$ cat src/rtl/timer_pkg.sv
// timer_pkg: shared constants for the timer controller.
//   - bus data width, prescaler/select widths
//   - register addresses, TCR bit positions, cks encodings
//   - load-sequencer state type
//   - cks_bit_idx(): maps a cks code to the prescaler bit it selects
package timer_pkg;

   localparam int TIMER_DATA_W    = 8;
   localparam int TIMER_CLK_SEL_W = 2;
   localparam int TIMER_PRESC_W   = 4;

   localparam logic [7:0] ADDR_TDR = 8'h00;
   localparam logic [7:0] ADDR_TCR = 8'h01;
   localparam logic [7:0] ADDR_TSR = 8'h02;
   localparam logic [7:0] ADDR_TIE = 8'h03;

   localparam int TCR_LOAD_BIT = 7;
   localparam int TCR_UPDN_BIT = 5;
   localparam int TCR_EN_BIT   = 4;

   localparam logic [TIMER_CLK_SEL_W-1:0] CKS_DIV2  = 2'b00;
   localparam logic [TIMER_CLK_SEL_W-1:0] CKS_DIV4  = 2'b01;
   localparam logic [TIMER_CLK_SEL_W-1:0] CKS_DIV8  = 2'b10;
   localparam logic [TIMER_CLK_SEL_W-1:0] CKS_DIV16 = 2'b11;

   typedef enum logic [1:0] {
      SEQ_IDLE    = 2'd0,
      SEQ_ARMED   = 2'd1,
      SEQ_LOADING = 2'd2
   } seq_state_t;

   function automatic int cks_bit_idx(input logic [TIMER_CLK_SEL_W-1:0] cks);
      case (cks)
         CKS_DIV2:  return 0;
         CKS_DIV4:  return 1;
         CKS_DIV8:  return 2;
         CKS_DIV16: return 3;
         default:   return 0;
      endcase
   endfunction

endpackage

$ cat src/rtl/timer_ctrl_if.sv
// timer_ctrl_if: APB-style register bus between system and timer_ctrl.
//   master: psel/penable/pwrite/paddr/pwdata out, prdata/pready/pslverr in
//   slave : mirror of master
interface timer_ctrl_if;
   import timer_pkg::*;

   logic                    psel;
   logic                    penable;
   logic                    pwrite;
   logic [7:0]              paddr;
   logic [TIMER_DATA_W-1:0] pwdata;
   logic [TIMER_DATA_W-1:0] prdata;
   logic                    pready;
   logic                    pslverr;

   modport master (
      output psel, penable, pwrite, paddr, pwdata,
      input  prdata, pready, pslverr
   );

   modport slave (
      input  psel, penable, pwrite, paddr, pwdata,
      output prdata, pready, pslverr
   );

endinterface

$ cat src/rtl/timer_prescaler.sv
// timer_prescaler: free-running divider producing the counter's clk_ena.
//   clk, rst   : clock, async active-high reset
//   i_cks      : divider select (bit 0..3 of the divider counter)
//   i_switch   : one-cycle strobe on the edge where cks changes
//   o_clk_ena  : registered one-cycle pulse on each rising edge of the
//                selected divider bit
module timer_prescaler
   import timer_pkg::*;
#(
   parameter int PRESC_W   = TIMER_PRESC_W,
   parameter int CLK_SEL_W = TIMER_CLK_SEL_W
) (
   input  logic                 clk,
   input  logic                 rst,
   input  logic [CLK_SEL_W-1:0] i_cks,
   input  logic                 i_switch,
   output logic                 o_clk_ena
);

   logic [PRESC_W-1:0] r_cnt;
   logic               r_sel;
   logic               r_sel_d1;
   logic               r_blank;
   logic               r_clk_ena;

   logic [PRESC_W-1:0] w_cnt_prev;
   int                 w_idx;
   logic               w_sel;
   logic               w_sel_prev;

   always_comb begin
      w_cnt_prev = r_cnt - 1'b1;
      w_idx      = cks_bit_idx(i_cks);
      w_sel      = r_cnt[w_idx];
      w_sel_prev = w_cnt_prev[w_idx];
   end

   // During the blank cycle after a select switch, the delayed bit is
   // rebuilt from the previous count under the new select, so the first
   // unblanked edge compares two samples of the same divider bit.
   always_ff @(posedge clk or posedge rst) begin
      if (rst) begin
         r_cnt     <= '0;
         r_sel     <= 1'b0;
         r_sel_d1  <= 1'b0;
         r_blank   <= 1'b0;
         r_clk_ena <= 1'b0;
      end else begin
         r_cnt     <= r_cnt + 1'b1;
         r_sel     <= w_sel;
         r_sel_d1  <= r_blank ? w_sel_prev : r_sel;
         r_blank   <= i_switch;
         r_clk_ena <= r_sel & ~r_sel_d1 & ~i_switch & ~r_blank;
      end
   end

   assign o_clk_ena = r_clk_ena;

endmodule

$ cat src/rtl/timer_ctrl.sv
// timer_ctrl: register file, prescaler and load sequencer for one counter.
//   clk, rst          : clock, async active-high reset
//   apb               : register bus (slave), zero wait state
//   i_overflow/i_underflow : counter status
//   o_start_counter   : TDR value
//   o_load/o_up_down/o_enable : counter controls
//   o_clk_ena         : count-enable pulse from the prescaler
//   o_clr_overflow/o_clr_underflow : one-cycle W1C strobes
//   o_irq             : registered interrupt
module timer_ctrl
   import timer_pkg::*;
#(
   parameter int CLK_SEL_W = TIMER_CLK_SEL_W,
   parameter int PRESC_W   = TIMER_PRESC_W
) (
   input  logic                    clk,
   input  logic                    rst,
   timer_ctrl_if.slave             apb,
   input  logic                    i_overflow,
   input  logic                    i_underflow,
   output logic [TIMER_DATA_W-1:0] o_start_counter,
   output logic                    o_load,
   output logic                    o_up_down,
   output logic                    o_enable,
   output logic                    o_clk_ena,
   output logic                    o_clr_overflow,
   output logic                    o_clr_underflow,
   output logic                    o_irq
);

   logic [TIMER_DATA_W-1:0] r_tdr;
   logic                    r_up;
   logic                    r_en;
   logic [CLK_SEL_W-1:0]    r_cks;
   logic [1:0]              r_tie;
   logic                    r_clr_ovf;
   logic                    r_clr_udf;
   logic                    r_irq;
   seq_state_t              r_state;

   seq_state_t              w_state_nxt;
   logic                    w_load;
   logic                    w_access;
   logic                    w_wr;
   logic                    w_wr_tcr;
   logic                    w_load_req;
   logic                    w_switch;
   logic                    w_clk_ena;
   logic [TIMER_DATA_W-1:0] w_tcr;
   logic [TIMER_DATA_W-1:0] w_rdata;

   assign w_access   = apb.psel & apb.penable;
   assign w_wr       = w_access & apb.pwrite;
   assign w_wr_tcr   = w_wr & (apb.paddr == ADDR_TCR);
   assign w_load_req = w_wr_tcr & apb.pwdata[TCR_LOAD_BIT];
   // Blank only on an actual select change; rewriting the same cks
   // (e.g. a load request) leaves the pulse train untouched.
   assign w_switch   = w_wr_tcr & (apb.pwdata[CLK_SEL_W-1:0] != r_cks);

   timer_prescaler #(
      .PRESC_W   (PRESC_W),
      .CLK_SEL_W (CLK_SEL_W)
   ) u_presc (
      .clk       (clk),
      .rst       (rst),
      .i_cks     (r_cks),
      .i_switch  (w_switch),
      .o_clk_ena (w_clk_ena)
   );

   always_ff @(posedge clk or posedge rst) begin
      if (rst) begin
         r_tdr     <= '0;
         r_up      <= 1'b0;
         r_en      <= 1'b0;
         r_cks     <= CKS_DIV2;
         r_tie     <= '0;
         r_clr_ovf <= 1'b0;
         r_clr_udf <= 1'b0;
         r_irq     <= 1'b0;
      end else begin
         r_clr_ovf <= w_wr & (apb.paddr == ADDR_TSR) & apb.pwdata[0];
         r_clr_udf <= w_wr & (apb.paddr == ADDR_TSR) & apb.pwdata[1];
         r_irq     <= (i_overflow & r_tie[0]) | (i_underflow & r_tie[1]);
         if (w_wr) begin
            case (apb.paddr)
               ADDR_TDR: r_tdr <= apb.pwdata;
               ADDR_TCR: begin
                  r_up  <= apb.pwdata[TCR_UPDN_BIT];
                  r_en  <= apb.pwdata[TCR_EN_BIT];
                  r_cks <= apb.pwdata[CLK_SEL_W-1:0];
               end
               ADDR_TIE: r_tie <= apb.pwdata[1:0];
               default: ;
            endcase
         end
      end
   end

   always_ff @(posedge clk or posedge rst) begin
      if (rst) r_state <= SEQ_IDLE;
      else     r_state <= w_state_nxt;
   end

   // A fresh load request always re-arms, stretching load to a full
   // clk_ena period from the latest request.
   always_comb begin
      w_state_nxt = r_state;
      w_load      = 1'b0;
      case (r_state)
         SEQ_IDLE: begin
            if (w_load_req) w_state_nxt = SEQ_ARMED;
         end
         SEQ_ARMED: begin
            w_load = 1'b1;
            if (w_load_req)     w_state_nxt = SEQ_ARMED;
            else if (w_clk_ena) w_state_nxt = SEQ_LOADING;
         end
         SEQ_LOADING: begin
            w_load      = 1'b1;
            w_state_nxt = w_load_req ? SEQ_ARMED : SEQ_IDLE;
         end
         default: w_state_nxt = SEQ_IDLE;
      endcase
   end

   always_comb begin
      w_tcr                  = '0;
      w_tcr[TCR_LOAD_BIT]    = w_load;
      w_tcr[TCR_UPDN_BIT]    = r_up;
      w_tcr[TCR_EN_BIT]      = r_en;
      w_tcr[CLK_SEL_W-1:0]   = r_cks;
      w_rdata                = '0;
      case (apb.paddr)
         ADDR_TDR: w_rdata = r_tdr;
         ADDR_TCR: w_rdata = w_tcr;
         ADDR_TSR: w_rdata = {6'b0, i_underflow, i_overflow};
         ADDR_TIE: w_rdata = {6'b0, r_tie};
         default:  w_rdata = '0;
      endcase
   end

   assign apb.prdata  = w_access ? w_rdata : '0;
   assign apb.pready  = w_access;
   assign apb.pslverr = w_access & (apb.paddr > ADDR_TIE);

   assign o_start_counter = r_tdr;
   assign o_load          = w_load;
   assign o_up_down       = r_up;
   assign o_enable        = r_en;
   assign o_clk_ena       = w_clk_ena;
   assign o_clr_overflow  = r_clr_ovf;
   assign o_clr_underflow = r_clr_udf;
   assign o_irq           = r_irq;

endmodule
$ cat src/flat_wrapper.sv
// flat-port wrapper written by rule: the top's interface ports become plain ports
module timer_ctrl_flat import timer_pkg::*;
#(
   parameter int CLK_SEL_W = TIMER_CLK_SEL_W,
   parameter int PRESC_W   = TIMER_PRESC_W
)
  (clk, rst, i_overflow, i_underflow, o_start_counter, o_load, o_up_down, o_enable, o_clk_ena, o_clr_overflow, o_clr_underflow, o_irq, apb_psel, apb_penable, apb_pwrite, apb_paddr, apb_pwdata, apb_prdata, apb_pready, apb_pslverr);
  timer_ctrl_if apb_i ();
  input  logic clk;
  input  logic rst;
  input  logic i_overflow;
  input  logic i_underflow;
  output logic [TIMER_DATA_W-1:0] o_start_counter;
  output logic o_load;
  output logic o_up_down;
  output logic o_enable;
  output logic o_clk_ena;
  output logic o_clr_overflow;
  output logic o_clr_underflow;
  output logic o_irq;
  input wire logic [$bits(apb_i.psel)-1:0] apb_psel;
  input wire logic [$bits(apb_i.penable)-1:0] apb_penable;
  input wire logic [$bits(apb_i.pwrite)-1:0] apb_pwrite;
  input wire logic [$bits(apb_i.paddr)-1:0] apb_paddr;
  input wire logic [$bits(apb_i.pwdata)-1:0] apb_pwdata;
  output wire logic [$bits(apb_i.prdata)-1:0] apb_prdata;
  output wire logic [$bits(apb_i.pready)-1:0] apb_pready;
  output wire logic [$bits(apb_i.pslverr)-1:0] apb_pslverr;
  assign apb_i.psel = apb_psel;
  assign apb_i.penable = apb_penable;
  assign apb_i.pwrite = apb_pwrite;
  assign apb_i.paddr = apb_paddr;
  assign apb_i.pwdata = apb_pwdata;
  assign apb_prdata = apb_i.prdata;
  assign apb_pready = apb_i.pready;
  assign apb_pslverr = apb_i.pslverr;
  timer_ctrl #(.CLK_SEL_W(CLK_SEL_W), .PRESC_W(PRESC_W)) u_core (.clk(clk), .rst(rst), .apb(apb_i), .i_overflow(i_overflow), .i_underflow(i_underflow), .o_start_counter(o_start_counter), .o_load(o_load), .o_up_down(o_up_down), .o_enable(o_enable), .o_clk_ena(o_clk_ena), .o_clr_overflow(o_clr_overflow), .o_clr_underflow(o_clr_underflow), .o_irq(o_irq));
endmodule
$ cat config.mk
export PLATFORM = asap7
export DESIGN_NAME = timer_ctrl_flat
export DESIGN_NICKNAME = d
export VERILOG_FILES = /design/src/rtl/timer_pkg.sv /design/src/rtl/timer_ctrl_if.sv /design/src/rtl/timer_prescaler.sv /design/src/rtl/timer_ctrl.sv /design/src/flat_wrapper.sv
export SDC_FILE = /design/constraint.sdc
export NUM_CORES = 1
export LEC_CHECK = 0
export ABC_AREA = 1
export BUFFER_PORTS_ARGS = -buffer_cell BUFx2_ASAP7_75t_R
export CAP_MARGIN = 20
export CELL_PAD_IN_SITES_DETAIL_PLACEMENT = 1
export CELL_PAD_IN_SITES_GLOBAL_PLACEMENT = 1
export CORE_MARGIN = 1
export CORE_UTILIZATION = 34
export CORNER = BC
export DETAILED_ROUTE_END_ITERATION = 8
export PLACE_DENSITY_LB_ADDON = 0.1
export SYNTH_ARGS = -nofsm -noshare
export SYNTH_HDL_FRONTEND = slang
export SYNTH_SLANG_ARGS = --single-unit
export TNS_END_PERCENT = 10
$ cat constraint.sdc
# times in ps, capacitances in fF
create_clock -name clk -period 169 [get_ports clk]
set_input_delay 16.9 -clock clk [delete_from_list [all_inputs] [get_ports clk]]
set_output_delay 16.9 -clock clk [all_outputs]
set_load 2 [all_outputs]
* Word level (Yosys, flattened, before mapping)
Index checks and enable logic that the tools add are counted.
Operators by class: add/sub/neg operators 2, magnitude comparators 2, equality and inequality tests 11, muxes and demuxes 16, bitwise gates (word level) 18, reduce and logical (&&, ||, !) cells 8
Operators by type and width (count):
- one-hot mux 32 bit (4 select lines) | 1
- < comparator 32 x 4 -> 1 bit, second input constant | 1
- one-hot mux 8 bit (4 select lines) | 1
- == test 8 x 2 -> 1 bit, second input constant | 2
- AND 1 bit | 14
- == test 8 x 1 -> 1 bit, second input constant | 1
- > comparator 8 x 2 -> 1 bit, second input constant | 1
- logical NOT 8 bit | 1
- 2-to-1 mux 8 bit | 1
- AND reduction 2 bit | 4
- 2-to-1 mux 1 bit | 7
- == test 2 bit, second input constant | 3
- 2-to-1 mux 2 bit | 3
- one-hot mux 2 bit (3 select lines) | 1
- adder 4 x 1 -> 4 bit, second input constant | 1
- binary-select mux 1 bit (select 2 bit) | 2
- == test 2 x 1 -> 1 bit, second input constant | 2
- logical NOT 2 bit | 2
- subtractor 4 x 1 -> 4 bit, second input constant | 1
- != test 3 x 2 -> 1 bit, second input constant | 1
- inverter 1 bit | 3
- != test 2 x 1 -> 1 bit, second input constant | 1
- != test 2 bit | 1
- OR reduction 2 bit | 1
- bitwise OR 1 bit | 1
Word-level totals: register bits after elaboration 27, bits of input ports 23, output and inout bits 25, logic and storage cells 71

* Logic depth before layout (Yosys ltp)
Gate-level depths: netlist of the first run.
word-level depth 7, gate-level depth with buffers 7, depth with buffers taken out 7

* Hierarchy
A second synthesis of the first run with hierarchy kept.
Second synthesis, totals: cells, all modules 181, area total of the unflattened synthesis 25.325 um2
Modules (own cells, without submodules):
- timer_ctrl | instances 1, cells an instance 142, area an instance 19.275 um2, seq. area each 7.203 um2
- timer_prescaler | instances 1, cells an instance 39, area an instance 6.051 um2, seq. area each 3.033 um2

* Worst setup path after synthesis of the first run
OpenSTA, ideal clock, no wires.
path kind register -> register, start point register u_core.r_cks[0], end point register u_core.u_presc.r_sel_d1, setup time 15.3 ps, arrival 121.0 ps, data required time 153.7 ps, setup slack 32.6 ps, stages on the path, launching flop included 8, buffers on the path 1, period minus slack after synthesis 136.4 ps, path through DFFASRHQNx1 -> BUFx2 -> INVx1 -> NOR2x1 -> AOI21x1 -> NAND2x1 -> AOI21x1 -> OAI21x1
On the way: word-level cells in the longest chain between the ends 6, elaborated cells on any way between the ends 9, classes of those cells eq/ne: 3; mux: 5; reduce/logical: 1
Ends and longest elaborated chain:
- start: declaration | RTL line timer_ctrl.sv:34 | logic [CLK_SEL_W-1:0] r_cks;
- start signal: assignment | RTL line timer_ctrl.sv:91 | r_cks <= apb.pwdata[CLK_SEL_W-1:0];
- == test 2 bit (tied with other cells) | RTL line timer_pkg.sv:33 | case (cks)
- one-hot mux 32 bit (4 select lines) * | RTL line timer_pkg.sv:33
- binary-select mux 1 bit (select 2 bit) * | RTL line timer_prescaler.sv:35 | w_sel_prev = w_cnt_prev[w_idx];
- 2-to-1 mux 1 bit (implied by the code) * (2 in series) | RTL line timer_prescaler.sv:35
- 2-to-1 mux 1 bit * | RTL line timer_prescaler.sv:51 | r_sel_d1 <= r_blank ? w_sel_prev : r_sel;
- end signal: assignment | RTL line timer_prescaler.sv:51
- end: declaration | RTL line timer_prescaler.sv:22 | logic r_sel_d1;
Mark *: on every way between the ends. The rest lies on a longest branch, timed or not. The select of a mux whose other input is x is not followed. A chain may end at the register's enable or synchronous reset.

* Worst setup path in the final report of the first run
start point register u_core.r_state[0], end point output apb_prdata[7]
On the way: word-level cells in the longest chain between the ends 5, elaborated cells on any way between the ends 6, classes of those cells eq/ne: 2; mux: 3; reduce/logical: 1
Ends and longest elaborated chain:
- start: declaration | RTL line timer_ctrl.sv:39 | seq_state_t r_state;
- start signal: assignment | RTL line timer_ctrl.sv:102 | else r_state <= w_state_nxt;
- == test 2 bit or == test 2 x 1 -> 1 bit (tied branches) | RTL line timer_ctrl.sv:110 | case (r_state)
- OR reduction 2 bit (no line) *
- 2-to-1 mux 1 bit * | RTL line timer_ctrl.sv:110
- one-hot mux 8 bit (4 select lines) * | RTL line timer_ctrl.sv:134 | case (apb.paddr)
- 2-to-1 mux 8 bit * | RTL line timer_ctrl.sv:143 | assign apb.prdata = w_access ? w_rdata : '0;
- end: declaration | RTL line flat_wrapper.sv:26 | output wire logic [$bits(apb_i.prdata)-1:0] apb_prdata;
Mark *: on every way between the ends. The rest lies on a longest branch, timed or not.

==> impl_metrics.ini, run 1 <==
[final_layout]
drive_above_1_share_pct = 37.4
n_antenna_cell = 0
fillers = 531
final_nets = 305
syn2layout_area_growth_pct = 34.3

[grt]
overflow = 0
top_usage_layer = M2
gr-usage-m4_pct = 1.60
track_usage_pct = 5.54
grt_max_degree = 28
grt_util_m2_pct = 12.7
grt_pass1_wl_microns = 804
grt_pass1_vias = 1786
grt_use_m3_pct = 11.0

[critical_path]
cp-end-kind = primary output
critical_path_class = reg2out
critical-path-max-stage-delay_ps = 53
r2r_setup_slack_ps = 25
crit_chain = XOR2x2, NAND2x1, AOI21x1, BUFx3
critPathLaunchType = flop
cp_max_fo = 3
r2r-start = u_core.r_cks[0]
cp_num_buf_inv = 1
r2r_cells = 7
arrival_ps = 154
slowest_stage = DFFASRHQNx1
cp.required_ps = 152
cp_top_family = flip-flops
reg2reg_to = u_core.u_presc.r_sel_d1

[sta]
hold_violations = 0
period_share_pct = 101
finClkSkew_ps = 3.04
setup-violations-final = 1
whs_ps = 1.91
finalMaxSlewViolations = 0
setup_tns_ps = -1.91
worst_slack_ps = -1.91
maxSlewHeadroom_pct = 80.9
fin_crit_ps = 171
max_freq_mhz = 5850
tightest_slew_ps = 61.1
rsz0062_at_grt = yes

[clock_network]
root_buffer = BUFx2
cts_tree = done
clk_latency_ps = 38
numCtsBuffers = 3
clk_pin_slew_ps = 34
cts_max_path_buffers = 2
htree_levels = 1
clock-sinks = 27

[logic_synthesis]
yosys_warnings = 1
avgSynthCellArea_sq_um = 0.140
synthesis.area_sq_um = 25.1
synth_cells = 180
yosys_register_bits = 27
ys_types = 23
yosysSeqAreaShare_pct = 40.7

[hold_path]
worstHoldPathCells = 3
hold_class = in2reg
min_from = i_overflow
hold_end = u_core.o_irq

[routing]
route.detailed.drc = 0
routed_wl_microns = 487
initialDrtViolationCount = 2
num_vias = 1786
first_pass_iters = 2
viasPerCell = 5.21
wl_per_cell_microns = 1.42
ant_nets = 0

[power_and_ir_drop]
ir_worst_vdd_mv = 3.62
switching_share_pct = 32.2
clkPwrFrac_pct = 37.7
switchingPower_mw = 0.119
p_leak_nw = 18.0
p_seq_share_pct = 42.8
combPwrFrac_pct = 19.5
power_density_mw_per_mm2 = 11000
p_int_mw = 0.251

[flow_run]
maxCapViolations = 0

[floorplanning]
dieArea_sq_um = 112
pin_count = 48
core-area_sq_um = 71.4
start_util_pct = 35.2
fp.dieW_microns = 10.6
die_h_microns = 10.6
fp-row-count = 31

[place]
place_hpwl_microns = 399
port_buffers = 47
globalplace.congestion = 0.498

[outcome]
violations = setup timing
run_status = finished with violations
cell families after synthesis:
kind of cell	share of synthesized area, %
other cells	0.174
xor+xnor	3.83
compound gates	14.7
buf+inv	7.89
simple gates	32.7
flops	40.7
layer usage:
| metal | routed length [microns] | vias to the layer above |
|---|---|---|
| M1 | - | 732 |
| M2 | 198 | 961 |
| M6 | 0 | 0 |
| M4 | 38 | 27 |
| M7 | 0 | - |
| M3 | 230 | 66 |
| M5 | 20 | 0 |
worst min-delay path, cell delays in order:
cell and delay, ps:
BUFx2 11, AO22x1 14, BUFx2 12
cells in the final DEF (no fill, tap or decap):
| master | count |
|---|---|
| AO21x1 | 2 |
| AND4x1 | 3 |
| AO22x1 | 1 |
| OA21x2 | 2 |
| AOI21x1 | 16 |
| BUFx6f | 1 |
| NOR3x1 | 10 |
| INVx1 | 32 |
| NAND3x1 | 1 |
| OAI21x1 | 10 |
| NOR2x2 | 4 |
| DFFASRHQNx1 | 27 |
| OR2x2 | 1 |
| BUFx12 | 1 |
| NOR2x1 | 23 |
| XOR2x2 | 6 |
| BUFx2 | 65 |
| NAND2x1 | 19 |
| BUFx3 | 13 |
| OA22x2 | 1 |
| TIEHIx1 | 27 |
| NAND2x2 | 7 |
| AND3x1 | 5 |
| AND2x2 | 4 |
what timing repair did:
action | 4_1_cts | 5_1_grt
setup buffers | 1 | 3
pin swaps | 3 | 1
hold buffers | 15 | 2
endpoints found under the hold margin | 41 | 2
setup endpoints to repair | 3 | 2
gates resized for setup | 2 | 0
how the worst max path moves through the flow:
stage                      start                        to  slack (ps)  depth (start not counted)
3_3_place_gp        apb_paddr[0]  u_core.u_presc.o_clk_ena          12                          7
3_5_place_dp        apb_paddr[4]             apb_prdata[1]           9                          8
2_1_floorplan    u_core.r_cks[0]   u_core.u_presc.r_sel_d1          33                          7
5_1_grt        u_core.r_state[0]             apb_prdata[7]          -8                          4
6_report       u_core.r_state[0]             apb_prdata[7]          -2                          4
4_1_cts        u_core.r_state[1]             apb_prdata[7]          -7                          4
cell type report:
| cell class | count | area [sq um] | area share, % |
|---|---|---|---|
| multi-input combinational | 115 | 12.9 | 38.1 |
| sequential | 27 | 10.2 | 30.3 |
| timing repair buffer | 76 | 5.80 | 17.2 |
| tap | 62 | 1.81 | 5.36 |
| inverter | 32 | 1.40 | 4.15 |
| tie | 27 | 1.18 | 3.50 |
| clock buffer | 4 | 0.452 | 1.34 |
cells in the mapped netlist:
cell	n	area (sq um)
OAI21x1	10	1.17
AND2x2	4	0.350
OA22x2	1	0.146
BUFx3	2	0.175
XOR2x2	6	0.962
NOR2x1	23	2.01
AOI21x1	16	1.87
DFFASRHQNx1	27	10.2
TIEHIx1	1	0.0437
NAND2x1	19	1.66
NAND2x2	7	1.02
OR2x2	1	0.0875
NAND3x1	1	0.160
OA21x2	2	0.204
NOR2x2	4	0.583
NOR3x1	10	1.60
INVx1	32	1.40
AND3x1	5	0.437
AO22x1	1	0.131
AO21x1	2	0.175
AND4x1	3	0.306
BUFx12f	1	0.262
BUFx2	2	0.146
power groups by stage:
| stage | sequential [mW] | combinational (mW) | clock, mW |
|---|---|---|---|
| after global routing | 0.159 | 0.0765 | 0.151 |
| after global placement | 0.164 | 0.0631 | 0 |
| after floorplan | 0.164 | 0.0410 | 0 |
| after CTS | 0.159 | 0.0714 | 0.145 |
| final | 0.159 | 0.0722 | 0.140 |
| after detailed placement | 0.164 | 0.0633 | 0 |
registers in the layout (all words and copies together) (netlist names):
signal and cells:
u_core.o_clr_overflow 1, u_core.o_clr_underflow 1, u_core.o_enable 1, u_core.o_irq 1, u_core.o_start_counter 8, u_core.o_up_down 1
u_core.r_cks 2, u_core.r_state 2, u_core.r_tie 2, u_core.u_presc.o_clk_ena 1, u_core.u_presc.r_blank 1, u_core.u_presc.r_cnt 4
u_core.u_presc.r_sel 1, u_core.u_presc.r_sel_d1 1
per-stage QoR:
stage               instances  util, %  setup slack, ps  total power [mW]  instance area, sq um
finish                    343     47.3            -1.91             0.371                  33.8
global route              343     47.3            -8.20             0.387                  33.8
floorplan                 206        -             32.6             0.205                  26.3
CTS                       338     46.7            -7.39             0.376                  33.3
detailed placement        318     44.4             9.32             0.228                  31.7
global placement          318     44.4             12.1             0.227                  31.7
Power figures use the tool's default switching activity.
==> inputs of run 2 (changes only) <==
--- a/config.mk
+++ b/config.mk
@@ -13,7 +13,9 @@
 export CORE_MARGIN = 1
 export CORE_UTILIZATION = 34
 export CORNER = BC
+export CTS_CLUSTER_SIZE = 28
 export DETAILED_ROUTE_END_ITERATION = 8
+export MAX_ROUTING_LAYER = M5
 export PLACE_DENSITY_LB_ADDON = 0.1
 export SYNTH_ARGS = -nofsm -noshare
 export SYNTH_HDL_FRONTEND = slang
==> run 2 against run 1 <==
Net effect:
- the run still ends with setup timing unresolved
- final cell count is 0.29% lower
- combinational power hardly changed
- critical endpoint unchanged
- global-route usage is 1.8 points higher
- highest routed layer unchanged
- clock skew is 0.50 ps higher
- die area stayed put
- register-to-register slack hardly changed
==> impl_metrics.ini, run 2 (same netlist as run 1, synthesis figures left out) <==
[place]
dp.cells = 318
globalplace.congestion = 0.513
placed_area_sq_um = 31.7
place_ws_ps = 10.7
place_hpwl_microns = 412
port_buffers = 47

[routing]
first_pass_iters = 2
route.detailed.drc = 0
drt-m2-wl_microns = 206
ant_nets = 0
wl_per_cell_microns = 1.48
wl_m3_microns = 248
routed_wl_microns = 505
viasPerCell = 5.21
m4_length_microns = 27
initialDrtViolationCount = 27
num_vias = 1781

[critical_path]
r2r_cells = 7
arrival_ps = 154
cp_max_fo = 3
cp-end-kind = primary output
slowest_stage = DFFASRHQNx1
critPathLaunchType = flop
critical_path_class = reg2out
critical-path-max-stage-delay_ps = 53
crit_chain = XOR2x2, NAND2x1, AOI21x1, BUFx3
cp.required_ps = 152

[final_layout]
final_cell_mix = BUFx2 (65), INVx1 (32), DFFASRHQNx1 (27), TIEHIx1 (27), NOR2x1 (23)
drive_above_1_share_pct = 37.1
final_nets = 304
design_area_sq_um = 33.5
mostFrequentLayoutCell = BUFx2
largest_reg_flops = 8
n_antenna_cell = 0
finalNonFillerCells = 342
syn2layout_area_growth_pct = 33.4

[clock_network]
numCtsBuffers = 3
clock-sinks = 27
clk_latency_ps = 38
htree_levels = 1
cts_tree = done
clk_pin_slew_ps = 32
cts_max_path_buffers = 2
root_buffer = BUFx2

[power_and_ir_drop]
switchingPower_mw = 0.116
ir_worst_vdd_mv = 3.02
p_int_mw = 0.218
p_seq_share_pct = 47.6
combPwrFrac_pct = 21.6
clkPwrFrac_pct = 30.8
p_leak_nw = 17.7
switching_share_pct = 34.6
power_density_mw_per_mm2 = 9960

[floorplanning]
fp.dieW_microns = 10.6
fp-row-count = 31
start_util_pct = 35.2
core-area_sq_um = 71.4
die_h_microns = 10.6
pin_count = 48
dieArea_sq_um = 112

[grt]
overflow = 0
track_usage_pct = 7.36
grt_max_degree = 28
grt_pass1_vias = 1831
grt_pass1_wl_microns = 809

[sta]
maxSlewHeadroom_pct = 79.3
finClkSkew_ps = 3.54
setup_tns_ps = -1.53
period_share_pct = 101
hold_violations = 0
finalMaxSlewViolations = 0
fin_crit_ps = 171
setup-violations-final = 1
max_freq_mhz = 5860
rsz0062_at_grt = yes
worst_slack_ps = -1.53
tightest_slew_ps = 66.2

[flow_run]
maxCapViolations = 0

[outcome]
run_status = finished with violations
violations = setup timing

[hold_path]
hold_class = in2reg
worstHoldPathCells = 4
-- run 2: layer usage --
layer  global-route usage (%)  part of all wire, %
M4                       1.56                  5.3
M3                       12.0                   49
M7                          -                    0
M6                          -                    0
M5                       2.11                  4.6
M2                       11.8                   41
-- run 2: path summary, 6_finish.rpt --
kind / from / to / slack, ps
worst max-delay path: u_core.r_state[0] / apb_prdata[7] / -2
worst min register to register: u_core.u_presc.r_blank / u_core.u_presc.r_sel_d1 / 40
max in group asynchronous: rst / u_core.r_cks[0] / 140
worst max register to register: u_core.r_cks[0] / u_core.u_presc.r_sel_d1 / 24
min in group asynchronous: rst / u_core.o_start_counter[5] / 7
worst min-delay path: apb_pwdata[5] / u_core.o_up_down / 3
-- run 2: final cells by class --
cell class | count | area, sq um
Fill cell | 523 | 37.9
Timing Repair Buffer | 75 | 5.73
Inverter | 32 | 1.40
Clock buffer | 4 | 0.292
Tap cell | 62 | 1.81
Tie cell | 27 | 1.18
Sequential cell | 27 | 10.2
Multi-Input combinational cell | 115 | 12.9
-- run 2: repair_timing --
action	4_1_cts	5_1_grt
hold buffers	15	1
setup endpoints to repair	3	2
cloned	0	0
pin swaps	3	1
setup buffers	1	3
hold endpoints to repair	40	1
gates resized for setup	2	0
-- run 2: critical path: cells and delay by family, from the launching register on --
family | cells | cell delay, ps
flops | 1 | 53
xor+xnor | 1 | 30
buf+inv | 1 | 16
compound gates | 1 | 8
simple gates | 1 | 8
-- run 2: power by group through the flow --
stage               combinational (mW)  sequential [mW]  clock [mW]
floorplan                       0.0410            0.164           0
global placement                0.0631            0.164           0
global route                    0.0759            0.159       0.113
finish                          0.0720            0.159       0.103
CTS                             0.0716            0.159       0.109
detailed placement              0.0634            0.164           0
-- run 2: through the flow --
step,power (mW),utilization [%],hold WS (ps)
3_5_place_dp,0.228,44.4,31.4
4_1_cts,0.340,46.5,0.497
2_1_floorplan,0.205,-,18.4
5_1_grt,0.348,46.9,1.29
3_3_place_gp,0.228,44.4,31.0
6_report,0.334,46.9,2.70
==> inputs of run 3 (changes only) <==
--- a/config.mk
+++ b/config.mk
@@ -15,8 +15,10 @@
 export CORNER = BC
 export CTS_CLUSTER_SIZE = 28
 export DETAILED_ROUTE_END_ITERATION = 8
+export GPL_TIMING_DRIVEN = 0
 export MAX_ROUTING_LAYER = M5
 export PLACE_DENSITY_LB_ADDON = 0.1
+export SKIP_CTS_REPAIR_TIMING = 1
 export SYNTH_ARGS = -nofsm -noshare
 export SYNTH_HDL_FRONTEND = slang
 export SYNTH_SLANG_ARGS = --single-unit
==> run 3 against run 2 <==
Net effect:
- the run still ends with setup timing unresolved
- sequential share of layout area up 0.43 points
- die area unchanged
- final cell count is 2.3% lower
- critical path depth stayed put
- critical endpoint unchanged
- highest routed layer unchanged
==> impl_metrics.ini, run 3 (same netlist as run 1, synthesis figures left out) <==
[outcome]
run_status = finished with violations
violations = setup timing

[routing]
m4_length_microns = 29
initialDrtViolationCount = 31
wl_per_cell_microns = 1.43
viasPerCell = 5.27
route.detailed.drc = 0
first_pass_iters = 2
ant_nets = 0
num_vias = 1761
wl_m3_microns = 224
drt-m2-wl_microns = 201
routed_wl_microns = 479

[sta]
maxSlewHeadroom_pct = 47.2
hold_violations = 0
rsz0062_at_grt = yes
finClkSkew_ps = 3.35
max_freq_mhz = 5820
tightest_slew_ps = 169
fin_crit_ps = 172
finalMaxSlewViolations = 0
period_share_pct = 102
setup-violations-final = 1
worst_slack_ps = -2.83
whs_ps = 1.40

[final_layout]
final_nets = 296
final_cell_mix = BUFx2 (61), INVx1 (32), DFFASRHQNx1 (27), TIEHIx1 (27), NOR2x1 (23)
mostFrequentLayoutCell = BUFx2
drive_above_1_share_pct = 35.3
syn2layout_area_growth_pct = 31.5
n_antenna_cell = 0
largest_reg_flops = 8
utilization_pct = 46.3
fillers = 527

[power_and_ir_drop]
clkPwrFrac_pct = 31.1
switchingPower_mw = 0.115
switching_share_pct = 34.7
p_int_mw = 0.216
ir_worst_vdd_mv = 3.40
power_density_mw_per_mm2 = 10000
fin_total_pwr_mw = 0.331
p_leak_nw = 17.4
combPwrFrac_pct = 20.9
p_seq_share_pct = 47.9

[clock_network]
numCtsBuffers = 3
cts_max_path_buffers = 2
root_buffer = BUFx2
clk_pin_slew_ps = 33
clock-sinks = 27
htree_levels = 1
cts_tree = done
clk_latency_ps = 37

[grt]
top_usage_layer = M2
gr-usage-m4_pct = 1.42
grt_use_m3_pct = 10.9
track_usage_pct = 6.96
grt_util_m2_pct = 11.9
grt_pass1_wl_microns = 773
grt_pass1_vias = 1698
overflow = 0
grt_max_degree = 28

[floorplanning]
die_h_microns = 10.6
dieArea_sq_um = 112
start_util_pct = 35.2
fp.dieW_microns = 10.6
fp-row-count = 31
pin_count = 48
core-area_sq_um = 71.4

[place]
port_buffers = 47
place_hpwl_microns = 399
globalplace.congestion = 0.542

[critical_path]
cp-end-kind = primary output
slowest_stage = DFFASRHQNx1
cp_max_fo = 3
arrival_ps = 155
critical_path_class = reg2out
cp_num_buf_inv = 1
critical-path-max-stage-delay_ps = 53
critPathLaunchType = flop
cp.required_ps = 152
cp_top_family = flip-flops
crit_chain = XOR2x2, NAND2x1, AOI21x1, BUFx3

[hold_path]
hold_class = in2reg

[flow_run]
maxCapViolations = 0
## run 3: changes by cell type in the layout (fill, tap and decap cells not counted)
cell	previous run	this run
BUFx2	65	61
BUFx12f	0	1
BUFx3	13	8
## run 3: layout make-up
class / instances / area [sq um] / area share [%]
tie cells: 27 / 1.18 / 3.57
multi-input cells: 115 / 12.9 / 38.9
flip-flops and latches: 27 / 10.2 / 31.0
clock buffers: 4 / 0.292 / 0.882
plain buffers: 5 / 0.671 / 2.03
repair buffers: 62 / 4.59 / 13.9
inverters: 32 / 1.40 / 4.23
well taps: 62 / 1.81 / 5.47
## run 3: layer usage
layer | vias to the layer above | part of all wire, %
M7 | - | 0
M6 | 0 | 0
M5 | 0 | 5.0
M4 | 28 | 6.1
M3 | 63 | 47
M2 | 956 | 42
M1 | 714 | -
## run 3: tightest hold or removal path, cell delays in order
cell and delay (ps):
BUFx2 12, INVx1 16, OAI21x1 8
## run 3: path summary, 6_finish.rpt
check                                                from                   endpoint  slack (ps)  cells past startpoint
worst max-delay path                    u_core.r_state[1]              apb_prdata[7]          -3                      4
worst min register to register  u_core.o_start_counter[3]  u_core.o_start_counter[3]          40                      1
worst max register to register    u_core.u_presc.r_cnt[0]    u_core.u_presc.r_sel_d1          25                      6
worst min-delay path                        apb_pwdata[1]            u_core.r_cks[1]           1                      3
min in group asynchronous                             rst          u_core.r_state[1]          16                      2
max in group asynchronous                             rst  u_core.o_start_counter[0]         123                      2
## run 3: power groups by stage
stage	Sequential, mW	Combinational, mW	Clock, mW
2_1_floorplan	0.164	0.0410	0
3_3_place_gp	0.164	0.0628	0
3_5_place_dp	0.164	0.0630	0
4_1_cts	0.159	0.0631	0.105
5_1_grt	0.159	0.0734	0.111
6_report	0.159	0.0693	0.103
## run 3: stage by stage
| stage | setup slack, ps | setup TNS, ps | instance area (sq um) | instances |
|---|---|---|---|---|
| floorplan | 32.6 | 0 | 26.3 | 206 |
| global placement | 10.3 | 0 | 31.5 | 315 |
| detailed placement | 10.3 | 0 | 31.5 | 315 |
| CTS | -7.08 | -18.2 | 31.8 | 319 |
| global route | -8.52 | -13.5 | 33.1 | 334 |
| finish | -2.83 | -2.83 | 33.1 | 334 |
